<file path="config.mk">
export PLATFORM = ihp-sg13g2
export DESIGN_NAME = scurve_scan_ctrl
export DESIGN_NICKNAME = d
export VERILOG_FILES = /design/src/rtl/scurve_scan_ctrl.sv
export SDC_FILE = /design/constraint.sdc
export NUM_CORES = 1
export LEC_CHECK = 0
export CAP_MARGIN = 10
export CORE_ASPECT_RATIO = 1.75
export CORE_MARGIN = 20
export CORE_UTILIZATION = 60
export CTS_CLUSTER_DIAMETER = 200
export CTS_CLUSTER_SIZE = 6
export DETAILED_ROUTE_END_ITERATION = 10
export DONT_BUFFER_PORTS = 1
export PLACE_DENSITY = 0.78
export SLEW_MARGIN = 20
export SYNTH_ARGS = -nofsm -noshare
export SYNTH_HDL_FRONTEND = slang
export SYNTH_SLANG_ARGS = --single-unit
</file>
<file path="constraint.sdc">
create_clock -name Clk -period 2.7 [get_ports Clk]
set_input_delay 0.135 -clock Clk [delete_from_list [all_inputs] [get_ports Clk]]
set_output_delay 0.135 -clock Clk [all_outputs]
set_load 0.1 [all_outputs]
</file>
<file path="src/rtl/scurve_scan_ctrl.sv">
// scurve_scan_ctrl: S-curve threshold scan sequencer; steps DAC0 threshold, reloads slow control,
// counts OUT_TRIG0B falling edges per point and streams framed (DAC, count) pairs into the USB FIFO.
module scurve_scan_ctrl #(
   parameter int DAC_W = 10,
   parameter int CNT_W = 16,
   parameter int SETTLE_CYCLES = 400,
   parameter logic [CNT_W-1:0] HEADER_WORD = CNT_W'(16'h5343),
   parameter logic [CNT_W-1:0] TRAILER_WORD = CNT_W'(16'hFF45)
) (
   input  logic             Clk,
   input  logic             reset,
   input  logic             Scan_start,
   input  logic             Scan_abort,
   input  logic [DAC_W-1:0] StartDac,
   input  logic [DAC_W-1:0] EndDac,
   input  logic [DAC_W-1:0] DacStep,
   input  logic [15:0]      CountTime,
   input  logic             Config_Done,
   input  logic             OUT_TRIG0B,
   input  logic             ext_fifo_full,
   output logic [DAC_W-1:0] DAC0_Vth,
   output logic             Sc_start_load,
   output logic [CNT_W-1:0] Scan_data,
   output logic             Scan_data_en,
   output logic             Scan_busy,
   output logic             Scan_done
);
   localparam int TW = ($clog2(SETTLE_CYCLES + 1) > 16) ? $clog2(SETTLE_CYCLES + 1) : 16;
   typedef enum logic [3:0] {IDLE, HDR, LOAD, WAITCFG, SETTLE, COUNT, WR_DAC, WR_CNT, NEXT, TAIL} state_t;
   state_t state, next;
   logic [DAC_W-1:0] end_q, step_q;
   logic [15:0] ct_q;
   logic [TW-1:0] timer;
   logic [CNT_W-1:0] count;
   logic [1:0] cfg_q;
   logic [2:0] trig_q;
   logic [DAC_W:0] sum;
   logic cfg_rise, trig_fall, fire, at_end, accept, last_settle, last_count;

   assign cfg_rise = cfg_q[0] & ~cfg_q[1];
   assign trig_fall = trig_q[2] & ~trig_q[1];
   // one extra bit so a step past the top code can never wrap back into range
   assign sum = {1'b0, DAC0_Vth} + {1'b0, step_q};
   assign at_end = (DAC0_Vth == end_q) || (sum > {1'b0, end_q});
   assign accept = (state == IDLE) && Scan_start && !Scan_abort;
   assign fire = (state inside {HDR, WR_DAC, WR_CNT, TAIL}) && !ext_fifo_full;
   assign last_settle = timer == TW'(SETTLE_CYCLES - 1);
   assign last_count = timer == TW'(ct_q - 16'd1);

   always_ff @(posedge Clk or posedge reset)
      if (reset) state <= IDLE;
      else state <= next;

   always_comb begin
      next = state;
      Sc_start_load = state == LOAD;
      Scan_busy = state != IDLE;
      Scan_data_en = fire;
      Scan_data = (state == HDR) ? HEADER_WORD :
                  (state == WR_DAC) ? CNT_W'(DAC0_Vth) :
                  (state == WR_CNT) ? count :
                  (state == TAIL) ? TRAILER_WORD : '0;
      case (state)
         IDLE:    next = accept ? HDR : IDLE;
         HDR:     next = !fire ? HDR : (DAC0_Vth > end_q) ? TAIL : LOAD;
         LOAD:    next = WAITCFG;
         WAITCFG: next = cfg_rise ? SETTLE : WAITCFG;
         SETTLE:  next = last_settle ? COUNT : SETTLE;
         COUNT:   next = last_count ? WR_DAC : COUNT;
         WR_DAC:  next = fire ? WR_CNT : WR_DAC;
         WR_CNT:  next = fire ? NEXT : WR_CNT;
         NEXT:    next = at_end ? TAIL : LOAD;
         TAIL:    next = fire ? IDLE : TAIL;
         default: next = IDLE;
      endcase
      if (Scan_abort && state != IDLE) next = IDLE;
   end

   always_ff @(posedge Clk or posedge reset)
      if (reset) begin
         DAC0_Vth <= '0;
         end_q <= '0;
         step_q <= '0;
         ct_q <= '0;
         timer <= '0;
         count <= '0;
         cfg_q <= '0;
         trig_q <= '1;
         Scan_done <= 1'b0;
      end else begin
         cfg_q <= {cfg_q[0], Config_Done};
         trig_q <= {trig_q[1:0], OUT_TRIG0B};
         Scan_done <= (state == TAIL) && fire && !Scan_abort;
         timer <= (next != state || state == IDLE) ? '0 : timer + 1'b1;
         if (accept) begin
            DAC0_Vth <= StartDac;
            end_q <= EndDac;
            step_q <= (DacStep == '0) ? DAC_W'(1) : DacStep;
            ct_q <= (CountTime == 16'd0) ? 16'd1 : CountTime;
         end
         if (state == NEXT && !at_end && !Scan_abort) DAC0_Vth <= sum[DAC_W-1:0];
         if (state == SETTLE) count <= '0;
         else if (state == COUNT && trig_fall && count != '1) count <= count + 1'b1;
      end
endmodule
</file>
; ---- Yosys cells after proc, flatten, opt, wreduce, memory -nomap -nowiden
; Index checks and enable logic that the tools add are counted.
[op_classes]
addsub = 4
multipliers = 0
n_div = 0
order_cmp = 2
eq_ne = 14
n_shift = 0
mux = 23
bitwise_logic = 4
n_reduce_logical = 22
[ops]
columns = operator, n
row1 = two-way mux 16 bit, 8
row2 = one-hot mux 4 bit (10 select lines), 1
row3 = "adder 16 x 1 -> 16 bit, second input constant", 2
row4 = two-way mux 10 bit, 3
row5 = two-way mux 4 bit, 6
row6 = == test 16 bit, 1
row7 = "== test 16 x 9 -> 1 bit, second input constant", 1
row8 = "== test 4 x 3 -> 1 bit, second input constant", 4
row9 = zero test 16 bit, 1
row10 = "inequality test 16 bit, second input constant", 1
row11 = "subtractor 16 x 1 -> 16 bit, second input constant", 1
row12 = adder 10 x 10 -> 11 bit, 1
row13 = > comparator 11 x 10 -> 1 bit, 1
row14 = == test 10 bit, 1
row15 = > comparator 10 bit, 1
row16 = logical AND 1 bit, 10
row17 = zero test 10 bit, 1
row18 = "== test 4 x 2 -> 1 bit, second input constant", 2
row19 = "== test 4 bit, second input constant", 2
row20 = nonzero test 4 bit, 2
row21 = "== test 4 x 1 -> 1 bit, second input constant", 1
row22 = zero test 4 bit, 1
row23 = inequality test 4 bit, 1
row24 = nonzero test 2 bit, 2
row25 = other kinds (7), 14
[totals]
register_bits = 88
latch_bits = 0
ramBits = 0
rom_bits = 0
in_bits = 53
output_inout_bits = 30
elab_cells = 79
memories = 0

; ---- Depth between registers and ports, before layout
; Gate-level depths: netlist (run 1).
[depth]
word_depth = 9
depth_mapped = 17
ltp_nobuf = 11

; ---- Worst setup path after synthesis (run 1)
; Ideal clock, no wire load.
[synth_path]
path_kind = register -> register
from = register DAC0_Vth[1]
to = register DAC0_Vth[3]
setup_ns = 0.132
arrival_time_ns = 2.257
t_required_ns = 2.568
path_slack_ns = 0.311
stages_incl_launch_ff = 17
path_buffers = 5
synth_period_minus_slack_ns = 2.389
cell_sequence = dfrbpq_1 > buf_8 > a22oi_1 > o21ai_1 > buf_4 > nand3_1 > buf_4 > a221oi_1 > nand3_1 > a21o_1 > a221oi_1 > a22oi_1 > and3_1 > buf_8 > buf_16 > o21ai_1 > nand4_1
[synth_via]
elab_chain_len = 7
word_cells_on_any_way = 9
cone_classes = 1 x add/sub / 1 x order compare / 1 x eq/ne / 1 x mux / 5 x reduce/logical
[synth_rtl]
columns = item, line_no
row1 = "start, declared", 21  ; output logic [DAC_W-1:0] DAC0_Vth,
row2 = "start signal, assigned", 96  ; DAC0_Vth <= StartDac;
row3 = "start signal, assigned", 101  ; if (state == NEXT && !at_end && !Scan_abort) DAC0_Vth <= sum[DAC_W-1:0];
row4 = adder 10 x 10 -> 11 bit, 43  ; assign sum = {1'b0, DAC0_Vth} + {1'b0, step_q};
row5 = > comparator 11 x 10 -> 1 bit, 44  ; assign at_end = (DAC0_Vth == end_q) || (sum > {1'b0, end_q});
row6 = logical OR 1 bit, 44
row7 = zero test 1 bit, 101
row8 = logical AND 1 bit (2 in a row), 101
row9 = two-way mux 10 bit / nonzero test 2 bit (equally long branches), n/a
; Several ways; a longest one is shown, not always the timed one.
; A chain may end at the register's enable or synchronous reset.

; ---- Worst setup path after layout (run 1)
[layout_path]
from = register DAC0_Vth[1]
to = register DAC0_Vth[8]
; Same word-level chain as after synthesis.

==> impl_metrics.csv, run 1 <==
group,metric,value,unit
sta,slew_headroom,78.7,%
drt,ant_nets,0,
drt,drcViolationCount,0,
clocking,clk_latency,0.30,ns
synthesis,syn_area,11700,um^2
finish,drive_gt1_share,3.19,%
sta,rsz0062_at_grt,"false",
sta,hold_viol_final,0,
synthesis,synth-compound-area-share,13.9,%
synthesis,ys_ff_latch,88,
synthesis,synth_top_area_share,37.0,%
drt,routed_wl,25400,um
finish,ff_latch_area,4310,um^2
power_and_ir_drop,peakVddDrop,5.97,mV
sta,report.final.setup_viol,0,
clocking,cts_made_buffers,17,
sta,min_period,2.46,ns
setup_path,crit_path_end_kind,"flop",
sta,final_max_slew_viol_count,0,
setup_path,crit_slowest_cell,"dfrbpq_1",
drt,dr.pass1.iters,5,
placement,hpwl,19800,um
setup_path,required,2.88,ns
sta,finalSetupTns,0,ns
global_route,antenna_found_initial,0,
setup_path,path_cells,"a22oi_1, o21ai_1, buf_1, nand3_1, buf_1, mux2_1, nand3_1, a21o_1, a221oi_1, a22oi_1, and3_1, buf_1, o21ai_1, and4_1",
synthesis,synth_top_area_cell,"dfrbpq_1",
synthesis,synth-seq-area-share,37.0,%
finish,fin_nets,957,
clocking,cts_tree,"built",
synthesis,syn_inst,812,
global_route,grt_pass1_wl,39500,um
synthesis,muxShareOfSynthArea,4.67,%
floorplan,ios,83,
finish,fin_cells,910,
floorplan,die_area,32600,um^2
power_and_ir_drop,power.density,539,nW/um^2
clocking,clk_path_buf_depth,2,
status,violations,"fanout limit",
setup_path,cp-start-kind,"flop",
finish,final_cell_mix,"buf_1, dfrbpq_1, o21ai_1",
sta,worst_pin_slew,0.533,ns
synthesis,synth_xor_area_share,8.46,%
setup_path,path_buf_inv,3,
drt,dr_total_vias,6297,
drt,avgRoutedWirePerCell,27.9,um
finish,antenna_cells,0,
setup_path,cp.arrival,2.64,ns
clocking,clk_pin_slew,0.03,ns
floorplan,core_area,19100,um^2
synthesis,syn_avg_cell_area,14.4,um^2
floorplan,die_w,145,um
drt,dr.first_iter.drc_count,519,
finish,syn2layout_area_growth,13.0,%
finish,mostFrequentLayoutCell,"buf_1",
run,drv_cap,0,
placement,gp_congestion,0.540,
setup_path,cpLargestDelayFamily,"compound AO/OA/AOI/OAI gates",
synthesis,synth_cell_types,34,
drt,avgViaCountPerCell,6.92,
synthesis,syn_nets,865,
synthesis,yosysWarnings,1,
clocking,clock_sinks,88,
sta,finClkSkew,0.00730,ns
global_route,grt_overflow_total,0,
global_route,grt_usage,10.6,%
status,status,"finished, violations left",
floorplan,rows,48,
setup_path,slowest_delay,0.26,ns
setup_path,cp_common_cell,"buf_1",
global_route,grt_pass1_vias,5858,
finish,postLayoutCoreUtil,69.1,%
placement,dp_cells,834,
synthesis,synthSimpleGateAreaFrac,27.8,%
sta,drv_fanout,1,
floorplan,start_util,61.1,%
min_path,hp-class,"in -> reg",
global_route,grt_max_degree,17,
floorplan,taps,0,
synthesis,ys.flop_type,"dfrbpq_1",
setup_path,worstSetupPathType,"reg -> reg",
synthesis,synth_comb_area_leader,"simple AND/OR/NAND/NOR gates",
clocking,root_buffer,"buf_8",
finish,n_fill_cell,915,
finish,multi_input_area,6400,um^2
setup_path,crit_fanout,8,
floorplan,die_h,224,um
placement,port_buffers,0,
clocking,cts_max_level,4,
sta,fin_crit_sh,91.3,%
power_and_ir_drop,leakage,0.451,uW
synthesis,synth_area_leaders,"dfrbpq_1, o21ai_1, xnor2_1, mux2_1, nand3_1",
sta,max_freq,406,MHz
-- state kept, by name (all words and copies together), names as in the netlist --
name       count
count         16
ct_q          16
timer         16
DAC0_Vth      10
end_q         10
step_q        10
state          4
trig_q         3
cfg_q          2
Scan_done      1
-- repair_timing --
action,in CTS,in global routing
setup buffers,0,8
resized for setup,0,1
endpoints found under the setup margin,0,17
hold buffers,43,0
endpoints found under the hold margin,45,0
-- per-layer routing --
metal,wire length (um),vias up,global-route usage [%]
Metal5,0,-,0
Metal4,2220,2,1.25
Metal2,13700,2913,30.0
Metal1,-,3071,-
Metal3,9540,311,13.5
-- final timing paths --
check	slack [ns]	endpoint	startpoint	cells after the start
max	0.24	DAC0_Vth[8]	DAC0_Vth[1]	14
min	0.02	DAC0_Vth[7]	StartDac[7]	2
max reg2reg	0.24	DAC0_Vth[8]	DAC0_Vth[1]	14
min reg2reg	0.20	trig_q[1]	trig_q[0]	0
max in group asynchronous	1.78	end_q[5]	reset	4
min in group asynchronous	0.12	count[15]	reset	1
-- report_power, final --
group | switching, uW | internal, uW
registers | 346 | 2260
logic | 2010 | 1170
clock network | 427 | 895
total | 2780 | 4330
-- through the flow --
| stage | setup slack [ns] | hold WS [ns] | area [um^2] | power (uW) |
|---|---|---|---|---|
| floorplan | 0.311 | 0.167 | 11700 | 5270 |
| global placement | 0.296 | 0.168 | 11600 | 5530 |
| CTS | 0.0619 | 0.00118 | 13100 | 7020 |
| finish | 0.236 | 0.0173 | 13200 | 7110 |
| detailed placement | 0.0902 | 0.168 | 11600 | 5630 |
| global route | 0.00289 | 0.0139 | 13200 | 7480 |
-- cell type report --
cell class                      count  area share (%)
Inverter                           34            1.40
Clock buffer                       17            5.69
Timing Repair Buffer              149            11.3
Multi-Input combinational cell    614            48.6
Clock inverter                      8           0.331
Sequential cell                    88            32.7
-- logic make-up (layout without fill, tap and decap cells) --
group                     after synthesis  count (layout)
buffers and inverters                 110             208
AOI/OAI and AO/OA                     163             163
xor gates and xnor gates               68              68
muxes                                  30              30
DFF                                    88              88
and+or+nand+nor                       353             353
-- synthesized netlist by cell type, drive strengths merged (22+ instances only) --
cell type and n:
xor2 26, a21oi 47, nand3b 22, nor2 63, inv 34, nand3 53
dfrbpq 88, xnor2 42, mux2 30, o21ai 81, nand2 62, buf 76
nor3 28
-- worst reg2reg max path, stage delays in order (launching register included) --
cell	delay (ns)
dfrbpq_1	0.26
a22oi_1	0.14
o21ai_1	0.14
buf_1	0.15
nand3_1	0.15
buf_1	0.11
mux2_1	0.14
nand3_1	0.14
a21o_1	0.15
a221oi_1	0.15
a22oi_1	0.16
and3_1	0.21
buf_1	0.15
o21ai_1	0.12
and4_1	0.17
Note: power is estimated with default switching activity, not from simulation.
==> run 2, diff against run 1 <==
--- a/config.mk
+++ b/config.mk
@@ -6,9 +6,10 @@
 export NUM_CORES = 1
 export LEC_CHECK = 0
 export CAP_MARGIN = 10
-export CORE_ASPECT_RATIO = 1.75
+export CORE_ASPECT_RATIO = 1.1
 export CORE_MARGIN = 20
 export CORE_UTILIZATION = 60
+export CTS_BUF_LIST = sg13g2_buf_2
 export CTS_CLUSTER_DIAMETER = 200
 export CTS_CLUSTER_SIZE = 6
 export DETAILED_ROUTE_END_ITERATION = 10
==> impl_metrics.csv, run 2 (synthesis results as in run 1) <==
group,metric,value,unit
sta,slew_headroom,77.9,%
placement,port_buffers,0,
drt,avgRoutedWirePerCell,27.8,um
clocking,clock_sinks,88,
clocking,clk_latency,0.36,ns
placement,dp_cells,828,
sta,fin_crit_sh,92.6,%
clocking,cts_made_buffers,17,
floorplan,ios,83,
floorplan,die_area,32200,um^2
drt,dr_total_vias,6385,
clocking,clk_path_buf_depth,2,
power_and_ir_drop,peakVddDrop,12.0,mV
floorplan,rows,37,
setup_path,path_buf_inv,2,
placement,gp_congestion,0.521,
drt,avgViaCountPerCell,6.99,
finish,fin_nets,961,
clocking,root_buffer,"buf_2",
setup_path,cpLargestDelayFamily,"compound AO/OA/AOI/OAI gates",
setup_path,slowest_delay,0.29,ns
sta,rsz0062_at_grt,"false",
global_route,grt_pass1_vias,5937,
setup_path,worstSetupPathType,"reg -> reg",
setup_path,crit_path_end_kind,"flop",
clocking,cts_max_level,4,
finish,multi_input_area,6390,um^2
sta,finClkSkew,0.0186,ns
floorplan,die_h,186,um
global_route,grt_usage,10.6,%
finish,postLayoutCoreUtil,68.4,%
setup_path,crit_slowest_cell,"dfrbpq_1",
sta,drv_fanout,1,
power_and_ir_drop,power,6180,uW
placement,place_area,11600,um^2
drt,routed_wl,25400,um
floorplan,core_area,18500,um^2
run,drv_cap,0,
drt,drcViolationCount,0,
clocking,clk_pin_slew,0.09,ns
finish,ff_latch_area,4310,um^2
finish,final_area,12700,um^2
floorplan,start_util,62.9,%
placement,place_ws,-0.0862,ns
drt,dr.pass1.iters,5,
global_route,grt_overflow_total,0,
floorplan,die_w,173,um
setup_path,required,2.93,ns
sta,final_max_slew_viol_count,0,
finish,mostFrequentLayoutCell,"buf_1",
setup_path,path_cells,"a22oi_1, o21ai_1, nand3_1, buf_1, mux2_1, nand3_1, a21o_1, a221oi_1, a22oi_1, and3_1, buf_1, o21ai_1, nand4_1",
finish,n_fill_cell,898,
status,violations,"fanout limit",
sta,worst_pin_slew,0.555,ns
sta,min_period,2.50,ns
global_route,grt_pass1_wl,39500,um
sta,worst_slack,0.200,ns
finish,drive_gt1_share,3.06,%
finish,top_regs,"count x16, ct_q x16, timer x16",
status,status,"finished, violations left",
clocking,cts_tree,"built",
sta,hold_viol_final,0,
finish,syn2layout_area_growth,8.74,%
setup_path,cp-start-kind,"flop",
floorplan,taps,0,
placement,hpwl,19500,um
global_route,grt_max_degree,17,
finish,fin_cells,914,
sta,max_freq,400,MHz
min_path,hp-class,"in -> async",
power_and_ir_drop,power.density,487,nW/um^2
drt,ant_nets,0,
global_route,antenna_found_initial,0,
setup_path,crit_fanout,8,
sta,report.final.setup_viol,0,
power_and_ir_drop,leakage,0.435,uW
finish,final_cell_mix,"buf_1, dfrbpq_1, o21ai_1",
drt,dr.first_iter.drc_count,574,
finish,antenna_cells,0,
setup_path,cp.arrival,2.73,ns
run 2: cell types whose count changed in the layout (fill, tap and decap cells not counted), sizes merged:
cell,delta
dlygate4sd3,+10
buf,-6
run 2: metal layers:
layer   track usage, %  wire length (um)  up-vias  part of all wire [%]
Metal3            14.6              9970      339                    39
Metal2            29.2             13200     2968                    52
Metal4           0.838              2100        8                   8.3
Metal5               0                71        -                  0.28
Metal1               -                 -     3070                     -
run 2: path summary, 6_finish.rpt:
check                            startpoint          end  slack, ns  cells after the start
max in group asynchronous             reset  DAC0_Vth[3]       1.85                      4
worst min-delay path                  reset      ct_q[3]       0.07                      1
worst min register to register    trig_q[0]    trig_q[1]       0.21                      0
worst max-delay path            DAC0_Vth[0]  DAC0_Vth[3]       0.20                     13
worst max register to register  DAC0_Vth[0]  DAC0_Vth[3]       0.20                     13
min in group Clk                 Scan_abort  DAC0_Vth[2]       0.07                      3
run 2: worst reg2reg max path, stage by stage, from the launching register on:
cell and delay [ns]:
dfrbpq_1 0.29, a22oi_1 0.13, o21ai_1 0.18, nand3_1 0.23, buf_1 0.15, mux2_1 0.15, nand3_1 0.14, a21o_1 0.16
a221oi_1 0.16, a22oi_1 0.15, and3_1 0.21, buf_1 0.18, o21ai_1 0.14, nand4_1 0.12
run 2: cell type report:
type / instances / area share (%)
inverter: 34 / 1.46
clock inverter: 8 / 0.343
clock buffer: 17 / 1.22
sequential: 88 / 34.0
timing repair buffer: 153 / 12.6
multi-input combinational: 614 / 50.4
run 2: stage by stage:
step           hold WS [ns]  TNS [ns]
5_1_grt              0.0270         0
2_1_floorplan         0.167         0
3_5_place_dp          0.167    -0.607
4_1_cts             0.00602         0
3_3_place_gp          0.168         0
6_report             0.0687         0
run 2: where the power goes:
part	total (uW)	switching, uW	internal, uW
Clock	433	300	132
Sequential	2590	353	2240
Combinational	3160	2000	1160
run 2: timing repair:
| item | CTS | global route |
|---|---|---|
| setup buffers | 0 | 8 |
| pin swaps | 1 | 4 |
| setup endpoints to repair | 15 | 21 |
| hold endpoints to repair | 52 | 3 |
| resized for setup | 1 | 0 |
| hold buffers | 51 | 2 |
==> run 3, diff against run 2 <==
--- a/config.mk
+++ b/config.mk
@@ -6,15 +6,17 @@
 export NUM_CORES = 1
 export LEC_CHECK = 0
 export CAP_MARGIN = 10
+export CELL_PAD_IN_SITES_DETAIL_PLACEMENT = 1
+export CELL_PAD_IN_SITES_GLOBAL_PLACEMENT = 1
 export CORE_ASPECT_RATIO = 1.1
 export CORE_MARGIN = 20
-export CORE_UTILIZATION = 60
+export CORE_UTILIZATION = 51
 export CTS_BUF_LIST = sg13g2_buf_2
 export CTS_CLUSTER_DIAMETER = 200
 export CTS_CLUSTER_SIZE = 6
 export DETAILED_ROUTE_END_ITERATION = 10
 export DONT_BUFFER_PORTS = 1
-export PLACE_DENSITY = 0.78
+export PLACE_DENSITY = 0.83
 export SLEW_MARGIN = 20
 export SYNTH_ARGS = -nofsm -noshare
 export SYNTH_HDL_FRONTEND = slang
==> impl_metrics.csv, run 3 (synthesis results as in run 1) <==
group,metric,value,unit
setup_path,cp_common_cell,"a221oi_1",
finish,final_cell_mix,"buf_1, dfrbpq_1, o21ai_1",
global_route,antenna_found_initial,0,
floorplan,die_area,36600,um^2
setup_path,worstSetupPathType,"reg -> reg",
finish,syn2layout_area_growth,9.07,%
setup_path,path_buf_inv,3,
setup_path,cpLargestDelayFamily,"compound AO/OA/AOI/OAI gates",
sta,hold_viol_final,0,
setup_path,crit_fanout,8,
power_and_ir_drop,power,6310,uW
run,drv_cap,0,
setup_path,path_cells,"a22oi_1, o21ai_1, buf_1, nand3_1, a221oi_1, nand3_1, a21o_1, a221oi_1, a22oi_1, a221oi_1, buf_2, buf_1, o21ai_1",
sta,min_period,2.56,ns
clocking,root_buffer,"buf_2",
clocking,clk_latency,0.36,ns
clocking,clock_sinks,88,
sta,drv_fanout,1,
sta,final_max_slew_viol_count,0,
placement,port_buffers,0,
setup_path,r2r_slack,0.14,ns
global_route,grt_max_degree,17,
drt,dr.first_iter.drc_count,433,
clocking,clk_pin_slew,0.08,ns
clocking,cts_made_buffers,17,
drt,avgViaCountPerCell,6.92,
floorplan,rows,41,
drt,avgRoutedWirePerCell,31.9,um
floorplan,start_util,52.3,%
setup_path,crit_path_end_kind,"flop",
placement,place_area,11600,um^2
sta,fin_crit_sh,94.6,%
global_route,grt_pass1_wl,44300,um
drt,drcViolationCount,0,
sta,hold_slack,0.0575,ns
finish,postLayoutCoreUtil,57.0,%
clocking,cts_max_level,4,
power_and_ir_drop,peakVddDrop,7.33,mV
floorplan,die_h,199,um
status,status,"finished, violations left",
drt,routed_wl,29300,um
setup_path,r2r_cells,13,
placement,hpwl,22000,um
status,violations,"fanout limit",
sta,slew_headroom,77.2,%
sta,worst_pin_slew,0.572,ns
clocking,clk_path_buf_depth,2,
floorplan,core_area,22300,um^2
floorplan,die_w,184,um
drt,dr.pass1.iters,5,
setup_path,cp.arrival,2.78,ns
setup_path,slowest_delay,0.28,ns
finish,fin_nets,966,
finish,mostFrequentLayoutCell,"buf_1",
min_path,hp-class,"in -> async",
sta,max_freq,391,MHz
setup_path,r2r-end,"timer[10]",
setup_path,r2r_start,"DAC0_Vth[0]",
global_route,grt_overflow_total,0,
finish,final_area,12700,um^2
drt,ant_nets,0,
floorplan,taps,0,
power_and_ir_drop,leakage,0.570,uW
setup_path,cp-start-kind,"flop",
finish,antenna_cells,0,
clocking,cts_tree,"built",
setup_path,crit_slowest_cell,"dfrbpq_1",
sta,finalSetupTns,0,ns
setup_path,required,2.92,ns
global_route,grt_pass1_vias,6335,
finish,drive_gt1_share,3.16,%
drt,dr_total_vias,6358,
sta,report.final.setup_viol,0,
global_route,grt_usage,10.5,%
sta,finClkSkew,0.0250,ns
finish,top_regs,"count x16, ct_q x16, timer x16",
power_and_ir_drop,power.density,496,nW/um^2
floorplan,ios,83,
placement,gp_congestion,0.500,
## run 3: cell count changes in the layout (fill, tap and decap cells not counted), sizes merged
cell	change
buf	+6
dlygate4sd3	-1
## run 3: worst max-delay path by stage
stage,startpoint,end,slack (ns),cells past startpoint
2_1_floorplan,DAC0_Vth[1],DAC0_Vth[3],0.31,16
3_3_place_gp,ct_q[3],timer[1],0.24,12
3_5_place_dp,DAC0_Vth[1],timer[14],0.12,14
4_1_cts,DAC0_Vth[1],timer[10],0.09,14
5_1_grt,DAC0_Vth[0],timer[1],-0.06,13
6_report,DAC0_Vth[0],timer[10],0.14,13
## run 3: final cells by class
| type | instances | area, um^2 |
|---|---|---|
| fill | 1531 | 9600 |
| clock buffer | 17 | 154 |
| multi-input combinational | 614 | 6390 |
| timing repair buffer | 158 | 1640 |
| sequential | 88 | 4310 |
| inverter | 34 | 185 |
| clock inverter | 8 | 43.5 |
## run 3: through the flow
step / worst slack, ns / std cells
after floorplan: 0.311 / 812
after global placement: 0.239 / 834
after detailed placement: 0.125 / 834
after CTS: 0.0861 / 907
after global routing: -0.0640 / 919
final: 0.145 / 919
## run 3: what timing repair did
item / in CTS / in global routing
endpoints found under the hold margin: 50 / 3
setup endpoints to repair: 0 / 23
resized for setup: 0 / 3
setup buffers: 0 / 8
hold buffers: 48 / 4
## run 3: power breakdown
part | internal (uW) | switching [uW] | total [uW]
registers | 2240 | 350 | 2590
clock network | 132 | 310 | 442
logic | 1170 | 2100 | 3280
## run 3: routing by layer
metal / GRT usage, % / wire [um] / vias up
Metal2: 28.9 / 16000 / 3043
Metal1: - / - / 3078
Metal4: 0.767 / 1970 / 0
Metal3: 14.3 / 11300 / 237
Metal5: 0 / 0 / -
## run 3: worst register-to-register path, delay by kind of cell (launching register included)
family / cells / stage delay (ns)
flops: 1 / 0.28
buf+inv: 3 / 0.48
simple gates: 2 / 0.38
compound gates: 8 / 1.31
